===== config.mk =====
export PLATFORM = ihp-sg13g2
export DESIGN_NAME = mips32_fetch_ctrl
export DESIGN_NICKNAME = d
export VERILOG_FILES = /design/src/rtl/mips32_pkg.sv /design/src/rtl/mips32_fetch_ctrl.sv
export SDC_FILE = /design/constraint.sdc
export NUM_CORES = 1
export LEC_CHECK = 0
export ABC_AREA = 1
export BUFFER_PORTS_ARGS = -buffer_cell sg13g2_buf_2
export CORE_AREA = 18 18 96 130
export CTS_CLUSTER_SIZE = 8
export DETAILED_ROUTE_END_ITERATION = 8
export DIE_AREA = 0 0 114 148
export HOLD_SLACK_MARGIN = 0.02
export PLACE_DENSITY = 0.88
export SLEW_MARGIN = 30
export SYNTH_ARGS = -nofsm -noshare
export SYNTH_HDL_FRONTEND = slang
export SYNTH_SLANG_ARGS = --single-unit
export TNS_END_PERCENT = 50

===== constraint.sdc =====
create_clock -name clk -period 1.6 [get_ports clk]
set_input_delay 0.32 -clock clk [delete_from_list [all_inputs] [get_ports clk]]
set_output_delay 0.32 -clock clk [all_outputs]
set_load 0.1 [all_outputs]

===== src/rtl/mips32_pkg.sv =====
// rtl/mips32_pkg.sv - shared state encoding and halt word for the mips32 fetch controller
package mips32_pkg;

    localparam logic [2:0] ST_IDLE  = 3'd0;
    localparam logic [2:0] ST_FETCH = 3'd1;
    localparam logic [2:0] ST_ISSUE = 3'd2;
    localparam logic [2:0] ST_GAP   = 3'd3;
    localparam logic [2:0] ST_DONE  = 3'd4;

    // Opcode 6'b111111 with zero fields: never emitted by the toolchain, marks end of program.
    localparam logic [31:0] HALT_WORD_DEFAULT = 32'hFC00_0000;

    function automatic logic is_busy_state(input logic [2:0] s);
        return (s == ST_FETCH) || (s == ST_ISSUE) || (s == ST_GAP);
    endfunction

endpackage


===== src/rtl/mips32_fetch_ctrl.sv =====
// rtl/mips32_fetch_ctrl.sv - steps a mips32 core through a ROM program, one word per issue slot
module mips32_fetch_ctrl
    import mips32_pkg::*;
#(
    parameter int          NUM_INSTR = 10,
    parameter int          AW        = 4,
    parameter int          ISSUE_GAP = 2,
    parameter logic [31:0] HALT_WORD = HALT_WORD_DEFAULT
) (
    input  logic          clk,
    input  logic          reset_n,
    input  logic          start,
    input  logic          abort,
    output logic [AW-1:0] imem_addr,
    input  logic [31:0]   imem_data,
    output logic [31:0]   instruction,
    output logic          instr_valid,
    output logic          busy,
    output logic          done,
    output logic [AW:0]   retired
);

    localparam logic [AW:0] LAST_COUNT = (AW+1)'(NUM_INSTR);
    localparam logic [3:0]  GAP_LOAD   = (ISSUE_GAP > 0) ? 4'(ISSUE_GAP - 1) : 4'd0;

    logic [2:0]    state_q,   state_d;
    logic [AW-1:0] addr_q,    addr_d;
    logic [31:0]   instr_q,   instr_d;
    logic          valid_q,   valid_d;
    logic [AW:0]   retired_q, retired_d;
    logic [3:0]    gap_q,     gap_d;
    logic [AW:0]   retired_inc;

    assign retired_inc = retired_q + 1'b1;

    always_comb begin
        state_d   = state_q;
        addr_d    = addr_q;
        instr_d   = instr_q;
        valid_d   = 1'b0;
        retired_d = retired_q;
        gap_d     = gap_q;
        case (state_q)
            ST_IDLE: begin
                if (start) begin
                    state_d   = ST_FETCH;
                    addr_d    = '0;
                    retired_d = '0;
                end
            end
            ST_FETCH: begin
                state_d = abort ? ST_DONE : ST_ISSUE;
            end
            ST_ISSUE: begin
                if (abort || (imem_data == HALT_WORD)) begin
                    state_d = ST_DONE;
                end else begin
                    instr_d = imem_data;
                    valid_d = 1'b1;
                    if (retired_q < LAST_COUNT) begin
                        retired_d = retired_inc;
                    end
                    // The last word leaves the address parked on NUM_INSTR-1 rather than wrapping.
                    if (retired_inc >= LAST_COUNT) begin
                        state_d = ST_DONE;
                    end else begin
                        addr_d  = addr_q + 1'b1;
                        gap_d   = GAP_LOAD;
                        state_d = (ISSUE_GAP == 0) ? ST_FETCH : ST_GAP;
                    end
                end
            end
            ST_GAP: begin
                if (abort) begin
                    state_d = ST_DONE;
                end else if (gap_q == 4'd0) begin
                    state_d = ST_FETCH;
                end else begin
                    gap_d = gap_q - 4'd1;
                end
            end
            ST_DONE: begin
                // Holding start high parks here so a stuck start cannot trigger a rerun.
                if (!start) begin
                    state_d = ST_IDLE;
                end
            end
            default: begin
                state_d = ST_IDLE;
            end
        endcase
    end

    always_ff @(posedge clk or negedge reset_n) begin
        if (!reset_n) begin
            state_q   <= ST_IDLE;
            addr_q    <= '0;
            instr_q   <= '0;
            valid_q   <= 1'b0;
            retired_q <= '0;
            gap_q     <= 4'd0;
        end else begin
            state_q   <= state_d;
            addr_q    <= addr_d;
            instr_q   <= instr_d;
            valid_q   <= valid_d;
            retired_q <= retired_d;
            gap_q     <= gap_d;
        end
    end

    assign imem_addr   = addr_q;
    assign instruction = instr_q;
    assign instr_valid = valid_q;
    assign retired     = retired_q;
    assign busy        = is_busy_state(state_q);
    assign done        = (state_q == ST_DONE);

endmodule


===== ihp-sg13g2_excerpts/config.mk =====
# Some lines of ihp-sg13g2/config.mk
# The design's config.mk overrides what is set with ?=.
export DONT_USE_CELLS += \
sg13g2_lgcp_1 \
sg13g2_sighold \
sg13g2_slgcp_1 \
sg13g2_dfrbp_2
export MIN_ROUTING_LAYER    ?= Metal2
export MAX_ROUTING_LAYER    ?= Metal5

===== ihp-sg13g2_excerpts/tech.lef =====
# Some lines of ihp-sg13g2/lef/sg13g2_tech.lef
LAYER Metal2
  TYPE ROUTING ;
  DIRECTION VERTICAL ;
  PITCH 0.48 ;
  WIDTH 0.20 ;
END Metal2
LAYER Metal3
  TYPE ROUTING ;
  DIRECTION HORIZONTAL ;
  PITCH 0.42 ;
  WIDTH 0.20 ;
END Metal3
LAYER Metal4
  TYPE ROUTING ;
  DIRECTION VERTICAL ;
  PITCH 0.48 ;
  WIDTH 0.20 ;
END Metal4
LAYER Metal5
  TYPE ROUTING ;
  DIRECTION HORIZONTAL ;
  PITCH 0.42 ;
  WIDTH 0.20 ;
END Metal5
# Some lines of ihp-sg13g2/lef/sg13g2_stdcell.lef
SITE CoreSite
  CLASS CORE ;
  SIZE 0.48 BY 3.78 ;
END CoreSite

===== ihp-sg13g2_excerpts/setRC.tcl =====
# Some lines of ihp-sg13g2/setRC.tcl
# kohm/um and pF/um, for estimates until the routed wires are extracted.
set_layer_rc -layer Metal2 -resistance 2.53519E-03 -capacitance 1.69121E-04
set_layer_rc -layer Metal3 -resistance 1.54329E-03 -capacitance 1.82832E-04
set_layer_rc -layer Metal4 -resistance 6.31424E-04 -capacitance 1.66454E-04
set_layer_rc -layer Metal5 -resistance 6.84051E-04 -capacitance 8.57431E-05
set_wire_rc -signal -resistance 2.07259E-03 -capacitance 1.73072E-04
set_wire_rc -clock -resistance 2.48603E-03 -capacitance 1.44812E-04

===== ihp-sg13g2_excerpts/cells.lib =====
/* Parts of the Liberty data used for synthesis and timing (excerpt, values as in the source).
   Cells: for some kinds of gate, the type with the most total area after synthesis (run 1). Some
   cells of the worst setup path after synthesis (run 1) are included. Some of that path's arcs have
   their delay table, with only the index points near the path's slews and loads. Other cells,
   attributes and tables are omitted. */
/* ihp-sg13g2/lib/sg13g2_stdcell_typ_1p20V_25C.lib */
library (sg13g2_stdcell_typ_1p20V_25C) {
  delay_model : table_lookup;
  capacitive_load_unit (1,pf);
  leakage_power_unit : "1pW";
  time_unit : "1ns";
  voltage_unit : "1V";
  nom_temperature : 25;
  nom_voltage : 1.2;
  operating_conditions (sg13g2_stdcell_typ_1p20V_25C) {
    process : 1;
    temperature : 25;
    voltage : 1.2;
  }
  lu_table_template (TIMING_DELAY_7x7ds1) {
    variable_1 : input_net_transition;
    variable_2 : total_output_net_capacitance;
  }
  cell (sg13g2_a21oi_1) {
    area : 9.072;
    pin (Y) {
      direction : "output";
      function : "!((A1*A2)+B1)";
      timing () {
        related_pin : "A1";
        timing_sense : negative_unate;
        timing_type : combinational;
        cell_rise (TIMING_DELAY_7x7ds1) {
          index_1 ("0.0186, 0.0966");
          index_2 ("0.001, 0.0234");
          values ( \
            "0.0469102, 0.178703", \
            "0.0726478, 0.211162" \
          );
        }
      }
    }
    pin (A1) {
      direction : "input";
      capacitance : 0.00301392;
    }
    pin (A2) {
      direction : "input";
      capacitance : 0.00304949;
    }
    pin (B1) {
      direction : "input";
      capacitance : 0.00287829;
    }
  }
  cell (sg13g2_buf_8) {
    area : 23.5872;
    pin (X) {
      direction : "output";
      function : "A";
      timing () {
        related_pin : "A";
        timing_sense : positive_unate;
        timing_type : combinational;
        cell_fall (TIMING_DELAY_7x7ds1) {
          index_1 ("0.0186, 0.0966, 0.174");
          index_2 ("0.001, 0.1872, 0.312");
          values ( \
            "0.0630408, 0.128584, 0.164302", \
            "0.100198, 0.166951, 0.202729", \
            "0.124937, 0.193854, 0.229647" \
          );
        }
      }
    }
    pin (A) {
      direction : "input";
      capacitance : 0.00856578;
    }
  }
  cell (sg13g2_dfrbpq_1) {
    area : 48.9888;
    cell_leakage_power : 510.516;
    pin (Q) {
      direction : "output";
      function : "IQ";
      timing () {
        related_pin : "CLK";
        timing_sense : non_unate;
        timing_type : rising_edge;
        cell_fall (TIMING_DELAY_7x7ds1) {
          index_1 ("0.0186, 0.0966, 0.174");
          index_2 ("0.001, 0.0234");
          values ( \
            "0.154285, 0.209118", \
            "0.191894, 0.246853", \
            "0.217177, 0.272107" \
          );
        }
      }
    }
    pin (CLK) {
      direction : "input";
      capacitance : 0.00276968;
    }
    pin (D) {
      direction : "input";
      capacitance : 0.00141962;
    }
    pin (RESET_B) {
      direction : "input";
      capacitance : 0.00508666;
    }
    ff (IQ,IQN) {
      clear : "RESET_B'";
      clocked_on : "CLK";
      next_state : "D";
    }
  }
  cell (sg13g2_mux2_1) {
    area : 18.144;
    cell_leakage_power : 246.339;
    pin (X) {
      direction : "output";
      function : "(!S*A0)+(S*A1)";
    }
    pin (A0) {
      direction : "input";
      capacitance : 0.00278055;
    }
    pin (A1) {
      direction : "input";
      capacitance : 0.00288461;
    }
    pin (S) {
      direction : "input";
      capacitance : 0.00505031;
    }
  }
  cell (sg13g2_nand2_1) {
    area : 7.2576;
    cell_leakage_power : 81.2456;
    pin (Y) {
      direction : "output";
      function : "!(A*B)";
      timing () {
        related_pin : "A";
        timing_sense : negative_unate;
        timing_type : combinational;
        cell_rise (TIMING_DELAY_7x7ds1) {
          index_1 ("0.0186, 0.0966, 0.174");
          index_2 ("0.001, 0.0234");
          values ( \
            "0.022718, 0.0868603", \
            "0.0437056, 0.129513", \
            "0.0541793, 0.163308" \
          );
        }
      }
    }
    pin (A) {
      direction : "input";
      capacitance : 0.00288593;
    }
    pin (B) {
      direction : "input";
      capacitance : 0.00297812;
    }
  }
  cell (sg13g2_nor3_1) {
    area : 9.072;
    pin (Y) {
      direction : "output";
      function : "!(A+B+C)";
      timing () {
        related_pin : "B";
        timing_sense : negative_unate;
        timing_type : combinational;
        cell_rise (TIMING_DELAY_7x7ds1) {
          index_1 ("0.0186, 0.0966, 0.174");
          index_2 ("0.039, 0.0648, 0.108");
          values ( \
            "0.406929, 0.632144, 1.00944", \
            "0.436026, 0.66196, 1.03993", \
            "0.462346, 0.688677, 1.06671" \
          );
        }
      }
    }
    pin (A) {
      direction : "input";
      capacitance : 0.00301098;
    }
    pin (B) {
      direction : "input";
      capacitance : 0.00302226;
    }
    pin (C) {
      direction : "input";
      capacitance : 0.00289876;
    }
  }
}

* The excerpt's cells in the synthesized netlist (run 1)
** Cells by type
- dfrbpq_1 :: count 49, total area 2400.5 µm²
- mux2_1 :: count 30, total area 544.3 µm²
- nand2_1 :: count 48, total area 348.4 µm²
- a21oi_1 :: count 6, total area 54.4 µm²
- buf_8 :: count 2, total area 47.2 µm²
- nor3_1 :: count 4, total area 36.3 µm²
- other types (19) :: count 101, total area 999.7 µm²
- all cells :: count 240, total area 4430.8 µm²

* Worst setup path after synthesis (run 1), arc by arc
Ideal clock, no wire load.
** Start of the path
- Path kind :: register to register
- Launch clock arrival :: 0.0000 ns
** Arc by arc
- dfrbpq_1 :: arc CLK -> Q, transitions rise -> fall, slew at the input 0.0000 ns, output load 0.0084 pF, cell delay 0.1635 ns
- buf_8 :: arc A -> X, transitions fall -> fall, slew at the input 0.0358 ns, output load 0.0306 pF, cell delay 0.0817 ns
- nor3_1 :: arc B -> Y, transitions fall -> rise, slew at the input 0.0275 ns, output load 0.1059 pF, cell delay 0.9948 ns
- nor2_1 :: arc B -> Y, transitions rise -> fall, slew at the input 1.3177 ns, output load 0.0026 pF, cell delay 0.1296 ns
- a21o_1 :: arc B1 -> X, transitions fall -> fall, slew at the input 0.1535 ns, output load 0.0057 pF, cell delay 0.1536 ns
- nand2_1 :: arc A -> Y, transitions fall -> rise, slew at the input 0.0378 ns, output load 0.0030 pF, cell delay 0.0340 ns
- nor3_1 :: arc C -> Y, transitions rise -> fall, slew at the input 0.0388 ns, output load 0.0030 pF, cell delay 0.0350 ns
- a21oi_1 :: arc A1 -> Y, transitions fall -> rise, slew at the input 0.0374 ns, output load 0.0014 pF, cell delay 0.0556 ns
** At the end point
- Arrival :: 1.6478 ns
- Data required time :: 1.4777 ns
- Path slack :: -0.1700 ns

==> impl_metrics.tcl, run 1 <==
set metrics [dict create \
    drt_pre_antenna_iters 4 \
    ff2ff_path_depth 8 \
    clock_sink_count 49 \
    critical_path.max_stage_delay_ns 0.28 \
    cts_made_buffers 9 \
    root_driver "sg13g2_buf_4" \
    timing.final.setup_violations 0 \
    timing.hold.worst_path_depth 3 \
    grt_max_degree 9 \
    rsz0062_at_grt "no" \
    setup.reg_to_reg.worst_slack_ns 0.30 \
    fin_tns_setup_ns 0 \
    min_to "instruction[30]$_DFFE_PN0P_" \
    power.static_leakage_nw 235 \
    startpoint_type "register" \
    clock_tree.htree_level_count 3 \
    path_delay_family "simple AND/OR/NAND/NOR gates" \
    finalCritPeriodShare_pct 81.0 \
    detail_route.vias_per_cell 5.39 \
    rr_startpoint "retired[1]$_DFFE_PN0P_" \
    dpl-instance-area_mm2 0.00507 \
    maxSlewViolCount 0 \
    floorplan.io_pins 80 \
    ys.warnings.count 1 \
    ys_types 25 \
    vertical_die_dimension_um 148 \
    relSlewSlack_pct 87.6 \
    mean_syn_cell_area_um2 18.5 \
    netlist_area_mm2 0.00443 \
    drive_above_1_share_pct 33.9 \
    tightest_slew_ns 0.311 \
    grt_first_pass_wirelength_mm 12.8 \
    max-vdd-ir-drop_mv 8.76 \
    wire_length_per_cell_after_detailed_routing_um 24.4 \
    ratio_of_total_power_to_cell_area_mw_per_mm2 1070 \
    instance_count_of_the_mapped_netlist 240 \
    setup.worst_path.class "reg -> reg" \
    filler_cell_count_in_the_final_layout 445 \
    wirelength_metal2_mm 5.01 \
    cap_viol_max_count 0 \
    cts.reportedPaths.clkPinSlew_ns 0.05 \
    fmaxAchievable_mhz 771 \
    final_nets 373 \
    number_of_max_fanout_violations_in_the_final_report 0 \
    outcome "finished, final reports clean" \
    power.internal_mw 3.17 \
    detailedRoute.firstIterationViolations 109 \
    worst_hold_path_type "in -> reg" \
    final_design_area_no_fill_mm2 0.00524 \
    crit_path_max_fanout 7 \
    power_switching_mw 2.43 \
    initial_core_util_pct 52.0 \
    synth-seq-cells 49 \
    cts_hold_repair.buffers 0 \
    min-delay-start "imem_data[30]" \
    postCtsSetupRepairBufs 0 \
    gpl_wtd_cong 0.472 \
    grt_pass1_vias 1886 \
    worst_r2r_endpoint "gap_q[0]$_DFFE_PN0P_" \
    highest-signal-layer "Metal4" \
    cp_cell_sequence "nand3_1, nor2_1, xnor2_1, nor2_2, nand3_1, nand2_2, nand2_1, nand2_1" \
    insertion_delay_ns 0.23 \
    post-route-drc-count 0 \
    timing.final.hold_violations 0 \
    die-width_um 114 \
    critPathArrivalTime_ns 1.41 \
    net_switching_share_of_the_total_power_pct 43.3 \
    finalCriticalPeriod_ns 1.30 \
    wl_metal3_mm 3.16 \
    dp.final_hpwl_mm 6.99 \
    critPathSlowestCell "sg13g2_nand3_1" \
    globalRoute.totalOverflow 0 \
    worstPathRequired_ns 1.71 \
    port-buffer-count 79 \
    synth-main-ff-cell "sg13g2_dfrbpq_1" \
    mappedNetlistNets 276 \
    layout.core_utilization_pct 61.5 \
    postCtsResizedCells 0 \
    synth.top_cells.by_count "sg13g2_dfrbpq_1 (49), sg13g2_nand2_1 (48), sg13g2_mux2_1 (30)" \
    power.share.combinational_pct 45.8 \
    critical_path_sink_type "register" \
    leading_post_synthesis_cells_by_cell_area "sg13g2_dfrbpq_1 (54%), sg13g2_mux2_1 (12%), sg13g2_nand2_1 (7.9%)" \
    buffers_from_clock_root_to_sink_at_most 2 \
    cts_tree "built" \
    cp.buffers_inverters 0 \
    wl_mm 8.35 \
    floorplan.die_area_mm2 0.0169 \
    clock_skew_ns 0.00474 \
    synth_top_area_share_pct 54.2 \
    synthDominantAreaCellType "sg13g2_dfrbpq_1" \
    vias 1845 \
    clock_power_share_pct 8.7 \
    core.rowCount 29 \
    gr-usage-all-layers_pct 6.96 \
    core_area_mm2 0.00852 \
    area_delta_synth_final_pct 18.3 \
    num_tap_cells 0 \
    antenna_cells_inserted 0 \
    seqPwrFrac_pct 45.5 \
    wl_metal4_um 189 \
    synth_sequential_area_ratio_pct 54.2 \
    ant_nets 0 \
    antenna_found_initial 0 \
    yosys.cell_count.top_type "sg13g2_dfrbpq_1" \
]
sequential cells by signal, summed over array words and instances, names as in the netlist:
name and flops:
instr_valid 1, imem_addr 4, retired 5, state_q 3, gap_q 4, instruction 32
worst min-delay path: stages:
cell            delay, ns
sg13g2_buf_2         0.06
sg13g2_inv_2         0.03
sg13g2_o21ai_1       0.05
power groups by stage:
stage / Combinational (mW) / Clock (mW) / Sequential [mW]
2_1_floorplan: 0.734 / 0 / 3.93
3_3_place_gp: 2.55 / 0 / 2.56
3_5_place_dp: 2.58 / 0 / 2.57
4_1_cts: 2.58 / 0.498 / 2.55
5_1_grt: 2.67 / 0.553 / 2.59
6_report: 2.57 / 0.488 / 2.55
per-layer routing:
| metal | up-vias | global-route usage, % |
|---|---|---|
| Metal2 | 808 | 19.6 |
| Metal4 | 0 | 0 |
| Metal1 | 1015 | - |
| Metal5 | - | 0 |
| Metal3 | 22 | 9.28 |
cells by family after synthesis:
logic type	after synthesis	share of synthesized area (%)
buffers and inverters	23	6.72
and+or+nand+nor	121	22.6
xor gates and xnor gates	5	1.64
DFF	49	54.2
AOI/OAI and AO/OA	12	2.54
muxes	30	12.3
metrics by stage:
| step | cells | total power, mW | setup slack, ns | hold slack, ns |
|---|---|---|---|---|
| finish | 342 | 5.60 | 0.303 | 0.269 |
| global route | 342 | 5.81 | 0.159 | 0.245 |
| floorplan | 240 | 4.67 | 0.258 | 0.284 |
| global placement | 326 | 5.11 | 0.230 | 0.280 |
| CTS | 342 | 5.64 | 0.297 | 0.260 |
| detailed placement | 326 | 5.15 | 0.198 | 0.284 |
worst max path at each step:
stage | from | end | cells past startpoint
global placement | imem_data[8] | instruction[27]$_DFFE_PN0P_ | 10
global route | retired[0]$_DFFE_PN0P_ | gap_q[3]$_DFFE_PN0P_ | 8
floorplan | retired[1]$_DFFE_PN0P_ | gap_q[0]$_DFFE_PN0P_ | 9
detailed placement | imem_data[20] | instruction[26]$_DFFE_PN0P_ | 10
CTS | retired[1]$_DFFE_PN0P_ | gap_q[0]$_DFFE_PN0P_ | 8
finish | retired[1]$_DFFE_PN0P_ | gap_q[0]$_DFFE_PN0P_ | 8
layout by cell type (no fill, tap or decap):
master,count
sg13g2_a21o_1,1
sg13g2_a21oi_1,6
sg13g2_and2_1,1
sg13g2_buf_1,9
sg13g2_buf_2,83
sg13g2_buf_4,9
sg13g2_buf_8,1
sg13g2_dfrbpq_1,49
sg13g2_inv_1,20
sg13g2_inv_2,3
sg13g2_mux2_1,30
sg13g2_nand2_1,48
sg13g2_nand2_2,9
sg13g2_nand2b_1,1
sg13g2_nand3_1,17
sg13g2_nand3b_1,1
sg13g2_nor2_1,27
sg13g2_nor2_2,8
sg13g2_nor2b_1,1
sg13g2_nor2b_2,2
sg13g2_nor3_1,3
sg13g2_nor3_2,1
sg13g2_o21ai_1,5
sg13g2_or2_1,2
sg13g2_xnor2_1,3
sg13g2_xor2_1,2
cell type report:
cell class / instances / area [µm²] / share of cell area (%)
flip-flops and latches: 49 / 2400 / 45.8
multi-input cells: 168 / 1740 / 33.2
repair buffers: 93 / 842 / 16.1
clock buffers: 9 / 131 / 2.49
inverters: 16 / 92.5 / 1.76
clock inverters: 7 / 38.1 / 0.727
Power figures use the tool's default switching activity.
==> inputs of run 2 (changes only) <==
- CORE_AREA: 18 18 96 130 -> 18 18 98 132
- DIE_AREA: 0 0 114 148 -> 0 0 116 150
- PLACE_DENSITY: 0.88 -> 0.85
- clock period: 1.6 -> 1.2 ns (I/O delays scaled with it)
==> run 2 against run 1 <==
Sequential share of layout area fell by 1.6 points. Critical path type unchanged. Core utilization rose by 0.91 points. Via count rose by 3.8%. Count of clock-buffer cells in the layout did not move. Largest cell class unchanged.
==> impl_metrics.tcl, run 2 (synthesis gave the netlist of run 1 again) <==
set metrics [dict create \
    ant_nets 0 \
    wl_mm 8.56 \
    worstPathRequired_ns 1.32 \
    drt_pre_antenna_iters 4 \
    max-vdd-ir-drop_mv 10.9 \
    vertical_die_dimension_um 150 \
    finalCriticalPeriod_ns 1.16 \
    insertion_delay_ns 0.23 \
    wire_length_per_cell_after_detailed_routing_um 23.5 \
    finalCritPeriodShare_pct 96.9 \
    number_of_max_fanout_violations_in_the_final_report 0 \
    final_cells 364 \
    setup_ws_ns 0.0373 \
    core.rowCount 29 \
    tightest_slew_ns 0.232 \
    floorplan.die_area_mm2 0.0174 \
    final_design_area_no_fill_mm2 0.00545 \
    cts.reportedPaths.clkPinSlew_ns 0.05 \
    die-width_um 116 \
    ff2ff_path_depth 9 \
    vias 1915 \
    num_tap_cells 0 \
    place_worst_setup_slack_ns -0.0321 \
    setup.worst_path.class "reg -> reg" \
    grt_first_pass_wirelength_mm 13.4 \
    critPathArrivalTime_ns 1.28 \
    maxSlewViolCount 0 \
    cap_viol_max_count 0 \
    clock_tree.htree_level_count 3 \
    detailedRoute.firstIterationViolations 89 \
    grt_pass1_vias 2047 \
    antenna_found_initial 0 \
    power.static_leakage_nw 239 \
    cts_hold_repair.buffers 0 \
    timing.hold.worst_path_depth 3 \
    drive_above_1_share_pct 34.6 \
    layout.core_utilization_pct 62.4 \
    globalRoute.totalOverflow 0 \
    highest_count_cells_in_the_layout_ignoring_fill_and_taps "sg13g2_buf_2 (84), sg13g2_nand2_1 (48), sg13g2_dfrbpq_1 (44), sg13g2_mux2_1 (30), sg13g2_nor2_1 (27)" \
    largest_register_ffs 32 \
    area_delta_synth_final_pct 23.1 \
    place.detailed.instances 343 \
    gr-usage-all-layers_pct 7.08 \
    layout_commonest_cell "sg13g2_buf_2" \
    critical_path_sink_type "register" \
    grt_max_degree 9 \
    timing.final.hold_violations 0 \
    antenna_cells_inserted 0 \
    core_area_mm2 0.00873 \
    rsz0062_at_grt "yes" \
    post-route-drc-count 0 \
    fmaxAchievable_mhz 860 \
    cts_made_buffers 9 \
    detail_route.vias_per_cell 5.26 \
    port-buffer-count 79 \
    startpoint_type "register" \
    clock_skew_ns 0.00510 \
    final_nets 395 \
    clock_sink_count 49 \
    crit_path_max_fanout 5 \
    floorplan.io_pins 80 \
    dpl-instance-area_mm2 0.00521 \
    timing.final.setup_violations 0 \
    root_driver "sg13g2_buf_4" \
    dp.final_hpwl_mm 6.96 \
    relSlewSlack_pct 90.8 \
    buffers_from_clock_root_to_sink_at_most 2 \
    ratio_of_total_power_to_cell_area_mw_per_mm2 1390 \
    initial_core_util_pct 50.7 \
    gpl_wtd_cong 0.539 \
    cts_tree "built" \
    worst_hold_path_type "in -> reg" \
    outcome "finished, final reports clean" \
]
## run 2: cell count changes in the layout (fill, tap and decap cells not counted), sizes merged
cell / previous run / this run
buf: 102 / 124
## run 2: routing by layer
layer   routed length [µm]  share of wire (%)  global-route usage, %
Metal3                3430                 40                   9.90
Metal5                   0                  0                      0
Metal4                  84               0.98                      0
Metal2                5040                 59                   19.9
## run 2: power by group
group          internal, mW  total (mW)  switching, mW
Combinational         0.914        3.56           2.64
Clock                 0.294       0.663          0.369
Sequential             3.11        3.38          0.267
## run 2: cell type report
class,instances,area [µm²]
fillers,444,3280
flip-flops and latches,49,2410
multi-input cells,168,1740
repair buffers,115,1040
clock buffers,9,131
inverters,16,92.5
clock inverters,7,38.1
## run 2: stage by stage
stage / hold WS (ns) / TNS (ns) / power [mW]
2_1_floorplan: 0.284 / -0.0653 / 6.23
3_3_place_gp: 0.281 / -0.124 / 6.85
4_1_cts: 0.183 / -0.00155 / 7.61
6_report: 0.193 / 0 / 7.60
5_1_grt: 0.170 / -0.208 / 7.90
3_5_place_dp: 0.286 / -0.338 / 6.91
## run 2: timing repair
| action | CTS | global route |
|---|---|---|
| setup endpoints to repair | 3 | 8 |
| pin swaps | 1 | 5 |
| resized for setup | 3 | 4 |
| setup buffers | 0 | 5 |
## run 2: worst paths after layout
check                                            startpoint                     endpoint  slack [ns]
worst max register to register       retired[2]$_DFFE_PN0P_       state_q[1]$_DFFE_PN0P_        0.04
worst min register to register  instruction[30]$_DFFE_PN0P_  instruction[30]$_DFFE_PN0P_        0.30
max in group asynchronous                           reset_n  instruction[29]$_DFFE_PN0P_        0.56
worst max-delay path                 retired[2]$_DFFE_PN0P_       state_q[1]$_DFFE_PN0P_        0.04
min in group asynchronous                           reset_n       state_q[2]$_DFFE_PN0P_        0.20
worst min-delay path                          imem_data[30]  instruction[30]$_DFFE_PN0P_        0.19
## run 2: critical path: stages, from the launching register on
cell and delay (ns):
sg13g2_dfrbpq_2 0.20, sg13g2_buf_1 0.09, sg13g2_xnor2_1 0.11, sg13g2_nor2_1 0.08, sg13g2_nor2_1 0.06, sg13g2_nor2_2 0.07
sg13g2_nand3_1 0.20, sg13g2_buf_1 0.13, sg13g2_buf_1 0.07, sg13g2_nand3_1 0.03
==> inputs of run 3 (changes only) <==
- CORE_AREA: 18 18 98 132 -> 18 18 96 130
- DIE_AREA: 0 0 116 150 -> 0 0 114 148
- PLACE_DENSITY: 0.85 -> 0.88
- SKIP_LAST_GASP: unset -> 1
- clock period: 1.2 -> 1.4 ns (I/O delays scaled with it)
==> run 3 against run 2 <==
Setup slack improved by 0.10 ns. Clock skew increased by 0.0010 ns. Hold slack better by 0.041 ns. Non-clock buffer count is 20 lower. Power is 16% lower. Combinational power decreased by 17%. Global-route usage about the same. Routed wire length fell by 3.6%. Clock power is 16% lower. Sequential share of layout area increased by 1.3 points. Sequential power is 14% lower. Critical endpoint is now busy.
==> impl_metrics.tcl, run 3 (synthesis gave the netlist of run 1 again) <==
set metrics [dict create \
    outcome "finished, final reports clean" \
    fin_tns_setup_ns 0 \
    worst_hold_path_type "in -> reg" \
    setup.worst_path.class "reg -> out" \
    core.rowCount 29 \
    highest_count_cells_in_the_layout_ignoring_fill_and_taps "sg13g2_buf_2 (82), sg13g2_dfrbpq_1 (49), sg13g2_nand2_1 (48), sg13g2_mux2_1 (30), sg13g2_nor2_1 (27)" \
    floorplan.die_area_mm2 0.0169 \
    detail_route.vias_per_cell 5.36 \
    cts_made_buffers 9 \
    cp.buffers_inverters 2 \
    dpl-instance-area_mm2 0.00510 \
    timing.final.setup_violations 0 \
    buffers_from_clock_root_to_sink_at_most 2 \
    final_nets 375 \
    ratio_of_total_power_to_cell_area_mw_per_mm2 1220 \
    ant_nets 0 \
    cap_viol_max_count 0 \
    area_delta_synth_final_pct 19.2 \
    root_driver "sg13g2_buf_4" \
    startpoint_type "register" \
    relSlewSlack_pct 91.0 \
    maxSlewViolCount 0 \
    wire_length_per_cell_after_detailed_routing_um 24.0 \
    clock_tree.htree_level_count 3 \
    rsz0062_at_grt "no" \
    final_cells 344 \
    drt_pre_antenna_iters 4 \
    dp.final_hpwl_mm 6.80 \
    timing.final.hold_violations 0 \
    grt_max_degree 9 \
    detailedRoute.firstIterationViolations 119 \
    largest_register_ffs 32 \
    postCtsResizedCells 0 \
    clock_skew_ns 0.00613 \
    path_delay_family "buffers and inverters" \
    layout_commonest_cell "sg13g2_buf_2" \
    finalCriticalPeriod_ns 1.26 \
    grt_pass1_vias 1957 \
    critPathArrivalTime_ns 0.98 \
    num_tap_cells 0 \
    cp_cell_sequence "buf_1, nor2_1, nor2_1, buf_2" \
    gr-usage-all-layers_pct 7.05 \
    cp_common_cell "sg13g2_nor2_1" \
    drive_above_1_share_pct 34.0 \
    critical_path_sink_type "output port" \
    globalRoute.totalOverflow 0 \
    antenna_cells_inserted 0 \
    initial_core_util_pct 52.0 \
    max-vdd-ir-drop_mv 10.2 \
    vias 1843 \
    cts.reportedPaths.clkPinSlew_ns 0.05 \
    tightest_slew_ns 0.226 \
    post-route-drc-count 0 \
    floorplan.io_pins 80 \
    critical_path.max_stage_delay_ns 0.22 \
    antenna_found_initial 0 \
    power.static_leakage_nw 233 \
    core_area_mm2 0.00852 \
    final_design_area_no_fill_mm2 0.00528 \
    layout.core_utilization_pct 61.9 \
    gpl_wtd_cong 0.470 \
    wl_mm 8.25 \
    fmaxAchievable_mhz 794 \
    grt_first_pass_wirelength_mm 12.8 \
    die-width_um 114 \
    cts_tree "built" \
    vertical_die_dimension_um 148 \
    insertion_delay_ns 0.23 \
    finalCritPeriodShare_pct 89.9 \
    clock_sink_count 49 \
    crit_path_max_fanout 5 \
    number_of_max_fanout_violations_in_the_final_report 0 \
    port-buffer-count 79 \
    worstPathRequired_ns 1.12 \
    place.detailed.instances 327 \
    critPathSlowestCell "sg13g2_dfrbpq_1" \
]
## run 3: changes by cell type in the layout (fill, tap and decap cells not counted), sizes merged
| cell | before | now |
|---|---|---|
| buf | 124 | 104 |
## run 3: area by class of cell
cell class	count	area (µm²)
fillers	450	3240
flip-flops and latches	49	2400
multi-input cells	168	1740
repair buffers	95	878
clock buffers	9	131
inverters	16	92.5
clock inverters	7	38.1
## run 3: path summary, 6_finish.rpt
path	from	endpoint	slack (ns)	cells past startpoint
hold / removal	imem_data[30]	instruction[30]$_DFFE_PN0P_	0.23	3
min in group asynchronous	reset_n	gap_q[0]$_DFFE_PN0P_	0.28	1
setup reg to reg	retired[0]$_DFFE_PN0P_	gap_q[2]$_DFFE_PN0P_	0.27	10
setup / recovery	state_q[1]$_DFFE_PN0P_	busy	0.14	4
max in group asynchronous	reset_n	instruction[20]$_DFFE_PN0P_	0.66	3
hold reg to reg	instruction[29]$_DFFE_PN0P_	instruction[29]$_DFFE_PN0P_	0.29	2
## run 3: stage by stage
| stage | total power, mW | hold WS (ns) | setup WS [ns] |
|---|---|---|---|
| 2_1_floorplan | 5.34 | 0.284 | 0.0584 |
| 3_3_place_gp | 5.84 | 0.279 | 0.0725 |
| 3_5_place_dp | 5.90 | 0.281 | 0.0265 |
| 4_1_cts | 6.46 | 0.221 | 0.117 |
| 5_1_grt | 6.68 | 0.214 | 0.0345 |
| 6_report | 6.42 | 0.233 | 0.141 |
## run 3: worst register-to-register path: stages, from the launching register on
cell,delay (ns)
sg13g2_dfrbpq_1,0.25
sg13g2_nand2_1,0.08
sg13g2_xnor2_1,0.12
sg13g2_nor2_1,0.09
sg13g2_nor2_1,0.06
sg13g2_nor2_2,0.06
sg13g2_nand3_1,0.09
sg13g2_buf_4,0.11
sg13g2_nand2_2,0.05
sg13g2_nand2_1,0.06
sg13g2_nand2_1,0.04
## run 3: metal layers
layer	share of wire [%]	routed length, µm	track usage [%]
Metal2	60	4940	19.8
Metal3	39	3240	9.43
Metal4	0.95	78	0
Metal5	0	0	0
## run 3: timing repair
item | 4_1_cts | 5_1_grt
setup buffers | 0 | 1
endpoints found under the hold margin | 0 | 0
endpoints found under the setup margin | 0 | 3
hold buffers | 0 | 0
## run 3: power breakdown
| group | switching, mW | internal [mW] |
|---|---|---|
| clock | 0.304 | 0.252 |
| sequential | 0.224 | 2.66 |
| combinational | 2.25 | 0.724 |
| total | 2.78 | 3.64 |
